$ cat config.mk
export PLATFORM = asap7
export DESIGN_NAME = vga_write_arbiter
export DESIGN_NICKNAME = d
export VERILOG_FILES = /design/src/rtl/vga_arb_pkg.sv /design/src/rtl/vga_arb_fifo.sv /design/src/rtl/vga_write_arbiter.sv
export SDC_FILE = /design/constraint.sdc
export NUM_CORES = 1
export LEC_CHECK = 0
export BUFFER_PORTS_ARGS = -buffer_cell BUFx2_ASAP7_75t_R
export CORE_UTILIZATION = 40
export CORNER = BC
export CTS_BUF_LIST = BUFx8_ASAP7_75t_R BUFx16f_ASAP7_75t_R
export DETAILED_ROUTE_END_ITERATION = 10
export HOLD_SLACK_MARGIN = 12.0
export PLACE_DENSITY = 0.59
export SLEW_MARGIN = 20
export SYNTH_ARGS = -nofsm -noshare
export SYNTH_HDL_FRONTEND = slang
export SYNTH_HIERARCHICAL = 1
export SYNTH_MINIMUM_KEEP_SIZE = 0
export SYNTH_SLANG_ARGS = --single-unit
$ cat constraint.sdc
# times in ps, capacitances in fF
create_clock -name clk -period 390 [get_ports clk]
set_clock_uncertainty 10 [all_clocks]
set_input_delay 78 -clock clk [delete_from_list [all_inputs] [get_ports clk]]
set_output_delay 78 -clock clk [all_outputs]
set_load 2 [all_outputs]
$ cat src/rtl/vga_arb_pkg.sv
// Shared types for the VGA write arbiter: source ids, buffered write request, round-robin helpers.
package vga_arb_pkg;

  localparam int NUM_SRC = 3;

  typedef enum logic [1:0] {
    SRC_REG   = 2'd0,
    SRC_INSTR = 2'd1,
    SRC_DATA  = 2'd2
  } src_e;

  typedef struct packed {
    logic [31:0] addr;
    logic [31:0] data;
  } wr_req_t;

  function automatic src_e rr_next(src_e s);
    return (s == SRC_DATA) ? SRC_REG : src_e'(s + 2'd1);
  endfunction

  // First pending source at or after start, wrapping data -> reg; returns start if none pending.
  function automatic src_e rr_pick(src_e start, logic [NUM_SRC-1:0] pending);
    src_e pick;
    src_e cand;
    logic found;
    pick  = start;
    cand  = start;
    found = 1'b0;
    for (int i = 0; i < NUM_SRC; i++) begin
      if (!found && pending[cand]) begin
        pick  = cand;
        found = 1'b1;
      end
      cand = rr_next(cand);
    end
    return pick;
  endfunction

endpackage

$ cat src/rtl/vga_arb_fifo.sv
// Per-source write buffer: show-ahead FIFO of wr_req_t, head visible combinationally, push/pop same cycle allowed.
// Full and empty are told apart by one extra pointer bit; a push while full is dropped.
module vga_arb_fifo
  import vga_arb_pkg::*;
#(
  parameter int DEPTH = 4
) (
  input  logic    clk,
  input  logic    rst,
  input  logic    push,
  input  wr_req_t push_req,
  input  logic    pop,
  output wr_req_t head,
  output logic    full,
  output logic    empty
);

  localparam int AW = $clog2(DEPTH);

  wr_req_t       mem [DEPTH];
  logic [AW:0]   wr_ptr;
  logic [AW:0]   rd_ptr;

  assign empty = (wr_ptr == rd_ptr);
  assign full  = (wr_ptr[AW] != rd_ptr[AW]) && (wr_ptr[AW-1:0] == rd_ptr[AW-1:0]);
  assign head  = mem[rd_ptr[AW-1:0]];

  always_ff @(posedge clk) begin
    if (push && !full) begin
      mem[wr_ptr[AW-1:0]] <= push_req;
    end
  end

  always_ff @(posedge clk) begin
    if (rst) begin
      wr_ptr <= '0;
      rd_ptr <= '0;
    end else begin
      if (push && !full) wr_ptr <= wr_ptr + 1'b1;
      if (pop && !empty) rd_ptr <= rd_ptr + 1'b1;
    end
  end

endmodule

$ cat src/rtl/vga_write_arbiter.sv
// Round-robin arbiter of reg/instr/data updates onto one display-RAM write port; push-to-wr_valid 2 cycles, one write/cycle.
// Grant stays stable under wr_ready low; x_ready drops only when its FIFO is full. Grant counters exist only with VGA_ARB_STATS_EN.
module vga_write_arbiter
  import vga_arb_pkg::*;
#(
  parameter int FIFO_DEPTH = 4,
  parameter int CNT_W      = 16
) (
  input  logic             clk,
  input  logic             rst,
  input  logic             reg_valid,
  input  logic [4:0]       reg_addr,
  input  logic [31:0]      reg_data,
  output logic             reg_ready,
  input  logic             instr_valid,
  input  logic [31:0]      instr_addr,
  input  logic [31:0]      instr_data,
  output logic             instr_ready,
  input  logic             data_valid,
  input  logic [31:0]      data_addr,
  input  logic [31:0]      data_data,
  output logic             data_ready,
  output logic             wr_valid,
  output logic [1:0]       wr_src,
  output logic [31:0]      wr_addr,
  output logic [31:0]      wr_data,
  input  logic             wr_ready,
  output logic [CNT_W-1:0] grant_cnt_reg,
  output logic [CNT_W-1:0] grant_cnt_instr,
  output logic [CNT_W-1:0] grant_cnt_data
);

  typedef enum logic {
    IDLE = 1'b0,
    HOLD = 1'b1
  } state_e;

  state_e               state;
  state_e               state_nxt;
  src_e                 rr_ptr;
  src_e                 winner;
  src_e                 cur_src;
  wr_req_t              in_req [NUM_SRC];
  wr_req_t              head   [NUM_SRC];
  logic [NUM_SRC-1:0]   valid_in;
  logic [NUM_SRC-1:0]   push;
  logic [NUM_SRC-1:0]   pop;
  logic [NUM_SRC-1:0]   full;
  logic [NUM_SRC-1:0]   empty;
  logic                 any_pending;
  logic                 load;
  logic                 handshake;

  assign in_req[0] = '{addr: 32'(reg_addr), data: reg_data};
  assign in_req[1] = '{addr: instr_addr,    data: instr_data};
  assign in_req[2] = '{addr: data_addr,     data: data_data};

  assign valid_in = {data_valid, instr_valid, reg_valid};
  assign push     = valid_in & ~full;

  // Forced high in reset so upstream never sees a stall caused by pre-reset fill level.
  assign reg_ready   = rst | ~full[0];
  assign instr_ready = rst | ~full[1];
  assign data_ready  = rst | ~full[2];

  for (genvar g = 0; g < NUM_SRC; g++) begin : g_fifo
    vga_arb_fifo #(
      .DEPTH (FIFO_DEPTH)
    ) u_fifo (
      .clk      (clk),
      .rst      (rst),
      .push     (push[g]),
      .push_req (in_req[g]),
      .pop      (pop[g]),
      .head     (head[g]),
      .full     (full[g]),
      .empty    (empty[g])
    );
  end

  assign any_pending = ~&empty;
  assign wr_valid    = (state == HOLD);
  assign handshake   = wr_valid & wr_ready;
  assign wr_src      = cur_src;

  always_comb begin
    state_nxt = state;
    load      = 1'b0;
    pop       = '0;
    winner    = rr_pick(rr_ptr, ~empty);
    case (state)
      IDLE:    load = any_pending;
      HOLD:    load = wr_ready & any_pending;
      default: load = 1'b0;
    endcase
    if (load) begin
      pop[winner] = 1'b1;
      state_nxt   = HOLD;
    end else if (handshake) begin
      state_nxt = IDLE;
    end
  end

  always_ff @(posedge clk) begin
    if (rst) begin
      state   <= IDLE;
      rr_ptr  <= SRC_REG;
      cur_src <= SRC_REG;
      wr_addr <= '0;
      wr_data <= '0;
    end else begin
      state <= state_nxt;
      if (load) begin
        cur_src <= winner;
        wr_addr <= head[winner].addr;
        wr_data <= head[winner].data;
        rr_ptr  <= rr_next(winner);
      end
    end
  end

`ifdef VGA_ARB_STATS_EN
  logic [CNT_W-1:0] grant_cnt [NUM_SRC];

  always_ff @(posedge clk) begin
    if (rst) begin
      grant_cnt <= '{default: '0};
    end else if (handshake && grant_cnt[cur_src] != {CNT_W{1'b1}}) begin
      grant_cnt[cur_src] <= grant_cnt[cur_src] + 1'b1;
    end
  end

  assign grant_cnt_reg   = grant_cnt[0];
  assign grant_cnt_instr = grant_cnt[1];
  assign grant_cnt_data  = grant_cnt[2];
`else
  assign grant_cnt_reg   = '0;
  assign grant_cnt_instr = '0;
  assign grant_cnt_data  = '0;
`endif

endmodule

Word level (Yosys, flattened, before mapping)
Memories as Yosys holds them, arrays and structs flattened. A register that Yosys moved wholly into a read port is not among the register bits.
Index checks and enable logic that the tools add are counted.
Storage, ports and cells
  register bits after elaboration: 87
  bits in latches: 0
  bits in writable memories: 660
  memory bits (read-only): 0
  bits of input ports: 171
  output and inout bits: 118
  word-level logic and storage cells: 111
  memories: 3
Memory list
  g_fifo[1].u_fifo.mem: words 4, bits a word 64, read ports 1, clocked after Yosys merged registers in 1, wr ports 1, line vga_arb_fifo.sv:20  | wr_req_t mem [DEPTH];
  g_fifo[2].u_fifo.mem: words 4, bits a word 64, read ports 1, clocked after Yosys merged registers in 1, wr ports 1, line vga_arb_fifo.sv:20
  g_fifo[0].u_fifo.mem: words 4, bits a word 37, read ports 1, clocked after Yosys merged registers in 1, wr ports 1, line vga_arb_fifo.sv:20
Operators by class
  $add $sub $neg: 9
  multiply operators: 0
  divide/modulo/power cells: 0
  magnitude comparators: 6
  eq/ne operators: 12
  shift operators: 0
  muxes and demuxes: 34
  bitwise logic cells: 13
  reductions and logical operators: 23
Operators by type and width (count)
  64-bit binary-select mux with 2-bit select: 1
  64-bit two-way mux: 2
  2-bit two-way mux: 11
  3-bit by 1-bit adder with 3-bit output (second input constant): 6
  1-bit two-way mux: 14
  1-bit logical AND: 12
  2-bit by 3-bit < comparator with 1-bit output (second input constant): 4
  3-bit == test: 3
  1-bit zero test: 9
  2-bit by 1-bit adder with 2-bit output (second input constant): 3
  1-bit binary-select mux with 2-bit select: 3
  2-bit == test: 3
  2-bit == test (second input constant): 3
  3-bit inverter: 2
  1-bit inverter: 4
  3-bit bitwise AND: 1
  3-bit >= comparator (second input constant): 1
  3-bit two-way mux: 1
  1-bit inequality test: 3
  2-bit inverter with 3-bit output: 1
  1-bit OR: 3
  3-bit AND reduction: 1
  1-bit bitwise AND: 2
  1-bit demux with 2-bit select: 1
  other kinds (3): 3

Depth between registers and ports, before layout
  depth in word-level cells: 19
  gate-level depth with buffers: 12
  depth with buffers taken out: 9

Modules after synthesis
Netlist, hierarchy kept.
By module, submodules not included
  vga_arb_fifo (g_fifo[0].u_fifo ...): instances 2, cells each 1472, area each 181.944 um^2, seq. area each 76.982 um^2
  vga_arb_fifo (g_fifo[1].u_fifo): instances 1, cells each 1471, area each 181.886 um^2, seq. area each 76.982 um^2
  vga_write_arbiter: instances 1, cells each 620, area each 68.584 um^2, seq. area each 20.120 um^2

Worst setup path after synthesis
Ideal clock, no wire load.
  path kind: register to register
  start: register g_fifo[1].u_fifo.rd_ptr[0]
  end: register with a tool-made name
  setup time: 15.0 ps
  arrival time: 269.2 ps
  data required time: 365.0 ps
  path slack: 95.8 ps
  stages on the path, launching flop included: 12
  buffers on the path: 2
  clock period less this slack: 294.2 ps
  path through: DFFHQNx1 XNOR2x1 AND3x1 INVx2 OA211x2 OR3x1 BUFx6f BUFx6f AND3x1 OA31x2 XNOR2x2 AND2x2
RTL lines
  start, declared: line vga_arb_fifo.sv:22  | logic [AW:0] rd_ptr;
  start signal, assigned: line vga_arb_fifo.sv:40  | if (pop && !empty) rd_ptr <= rd_ptr + 1'b1;

Worst setup path after layout
  start: register g_fifo[1].u_fifo.wr_ptr[1]
  end: memory g_fifo[1].u_fifo/mem[2][45] (netlist bit)
Between the ends
  cells in the longest elaborated chain, start to end: 7
  elaborated cells on any way between the ends: 8
  classes of those cells: eq/ne (1); mux (2); bitwise (2); reduce/logical (3)
Ends and longest elaborated chain
  start, declared: line vga_arb_fifo.sv:21  | logic [AW:0] wr_ptr;
  start signal, assigned: line vga_arb_fifo.sv:39  | if (push && !full) wr_ptr <= wr_ptr + 1'b1;
  2-bit == test: line vga_arb_fifo.sv:25  | assign full = (wr_ptr[AW] != rd_ptr[AW]) && (wr_ptr[AW-1:0] == rd_ptr[AW-1:0]);
  1-bit logical AND: line vga_arb_fifo.sv:25
  3-bit inverter: line vga_write_arbiter.sv:59  | assign push = valid_in & ~full;
  3-bit bitwise AND: line vga_write_arbiter.sv:59
  1-bit logical AND: line vga_arb_fifo.sv:29  | if (push && !full) begin
  1-bit two-way mux: line vga_arb_fifo.sv:29
  1-bit two-way mux (implied by the code): line vga_arb_fifo.sv:30  | mem[wr_ptr[AW-1:0]] <= push_req;
  end, declared: line vga_arb_fifo.sv:20
Parallel ways exist; a longest one is shown, timed or not.

==> run metrics <==
outcome=finished clean; CTS resizes=0; maximum clock rate=2744 MHz; RSZ-0062 raised after global routing=no; Overflow after GRT=0; crit path time final=364.4 ps; Leak=391.2 nW; H-tree Lvls=2; Tcrit/Tclk final=93.43%; Residual DRC=0; routed length on M3=7.717 mm; Core Footprint=1522 sq um; PwrDens=22870 nW/um^2; Worst EP arrival=431 ps; Die Y=41.19 um; Die Area=1697 sq um; post-route ant nets=0; hpwl dp=10.41 mm; P_int=10.28 mW; total CTS buffers=47; setup bufs post-CTS=0; clock latency at the later pin of the worst-skew pair=85 ps; Logic pwr share=41.9%; Sw Share=32.03%; drt wl/cell=2.905 um; first-pass GRT wire length=24.12 mm; most common cell after layout, fill and taps aside=DFFHQNx1; vias in the first global route=39182; largest net degree at the start of global routing=135; placed insts=5368; flops & latches, synth=861; Clock Path Buffers=3; Via Count=46181; first-pass iteration count of the detailed router=4; Mapped Area=614.4 sq um; worst vdd ir=6.070 mV; gr usage total=11.37%; share of cells above drive strength 1=36.39%; clock-pin slew of the registers on the worst-case setup and hold paths=15 ps; Clk network pwr share=16.4%; yosys warns=35; Synth Flop Type=DFFHQNx1; Die Width=41.19 um; I/O pin count=289; Max FO, Critical Path=134; pre-CTS WS=64.84 ps; Reg power frac=41.8%; overall power=15.13 mW; WL final=16.78 mm; post-route setup slack=25.63 ps; synthesis-to-layout area growth=7.701%; routed wl M4=1.782 mm; Yosys cell types=37; DR iter-0 viols=1028; final setup violation count=0; Core Util, Final=43.47%; most frequent cells in the layout=DFFHQNx1, INVx1, BUFx2; global placer's final weighted congestion=0.5790; vias per cell=7.994; CTS sink count=861; Mean Syn Cell Area=0.1220 sq um; setup TNS=0 ps; cell count after synthesis=5035; worst hold path class=input pin to register; async set-reset flop share out of synthesis=0%; WS Path Type=register to register; final hold vios=0; n_diodes=0; CTS tree=done; FP Rows=144; crit end category=register; # hold bufs at CTS=321; nets@finish=5548; startpoint type of the worst setup path=register; Root Driver=BUFx8; sequential cell area fraction in the yosys report=40.87%; R2R setup slack=26 ps; port bufs=240; Initial Util=40.36%; Max Slew Vio Count=0; wl on M2=6.940 mm; max-cap violation count=0; worst-margin pin slew=289.5 ps; Worst EP required=457 ps; sw power=4.847 mW; post-route insts no fill=5777; Worst slew margin=9.535%
==> worst max-delay path, cell delays in order (launching register included) <==
cell and delay [ps]:
DFFHQNx2 47, BUFx6f 46, XOR2x2 48, OA31x2 24, BUFx24 25, AND4x1 44
AO21x2 18
==> area by class of cell <==
| cell class | count | area [sq um] |
|---|---|---|
| tie cells | 154 | 6.736 |
| inverters | 675 | 29.67 |
| flip-flops and latches | 861 | 251.2 |
| multi-input cells | 2979 | 292.8 |
| repair buffers | 659 | 52.09 |
| clock inverters | 33 | 2.391 |
| clock buffers | 55 | 16.18 |
| well taps | 361 | 10.53 |
| fillers | 7962 | 860.5 |
==> metrics by stage <==
step           area (sq um)  hold slack, ps
2_1_floorplan         621.1           26.60
3_3_place_gp          619.7           27.27
3_5_place_dp          619.7           27.61
4_1_cts               661.7           12.02
5_1_grt               661.7           14.05
6_report              661.7           21.30
==> state kept, by name (all words and copies together) (netlist names), named ones only <==
name and count:
wr_src 2, g_fifo.u_fifo/mem 768, wr_valid 1, wr_data 32
rr_ptr 2, g_fifo.u_fifo/wr_ptr 9, g_fifo.u_fifo/rd_ptr 9, wr_addr 32
==> power groups by stage <==
stage | clock network [mW] | registers [mW] | logic (mW)
finish | 2.48 | 6.32 | 6.34
detailed placement | 0 | 6.44 | 6.21
global route | 2.58 | 6.37 | 6.60
CTS | 2.50 | 6.33 | 6.32
global placement | 0 | 6.44 | 6.20
floorplan | 0 | 6.38 | 5.47
==> cells in the mapped netlist, drive strengths merged, types with 3 or more instances <==
cell type,number,area (sq um)
AOI21,11,1.283
OA31,9,1.968
OA21,551,56.24
AND2,141,12.39
INV,675,29.57
XOR2,9,1.487
BUF,519,40.85
DFFHQN,861,251.1
AND4,387,39.50
OR5,3,0.3499
AND3,20,1.764
NOR2,201,17.58
OAI21,3,0.3499
OR3,7,0.6124
AO22,35,4.607
OA211,194,22.63
OR4,192,19.60
XNOR2,13,2.172
NAND2,390,34.12
AO31,3,0.6998
AO21,802,74.53
OR2,4,0.3499
==> worst paths after layout <==
path	from	end	cells after the start
min reg2reg	g_fifo[0].u_fifo/mem[1][43]$_DFFE_PP_	g_fifo[0].u_fifo/mem[1][43]$_DFFE_PP_	1
min	instr_data[25]	g_fifo[1].u_fifo/mem[0][25]$_DFFE_PP_	3
max	g_fifo[1].u_fifo/wr_ptr[1]$_SDFFE_PP0P_	g_fifo[1].u_fifo/mem[2][45]$_DFFE_PP_	6
max reg2reg	g_fifo[1].u_fifo/wr_ptr[1]$_SDFFE_PP0P_	g_fifo[1].u_fifo/mem[2][45]$_DFFE_PP_	6
==> cells by family (layout without fill, tap and decap cells) <==
kind of cell / Yosys count / count (layout) / synth area share [%]
buffers and inverters: 1194 / 1422 / 11.46
and+or+nand+nor: 1346 / 1346 / 20.58
xor gates and xnor gates: 22 / 22 / 0.5957
DFF: 861 / 861 / 40.87
other: 1 / 154 / 0.007120
AOI/OAI and AO/OA: 1611 / 1611 / 26.49
==> per-layer routing <==
| layer | vias up | global-route usage (%) | part of all wire (%) |
|---|---|---|---|
| M1 | 17516 | - | - |
| M2 | 25824 | 28.90 | 41 |
| M3 | 2567 | 22.10 | 46 |
| M4 | 266 | 2.871 | 11 |
| M5 | 8 | 1.572 | 1.9 |
| M6 | 0 | 0 | 0.089 |
| M7 | - | 0 | 0 |
No activity file was read; power rests on OpenSTA's default activity.
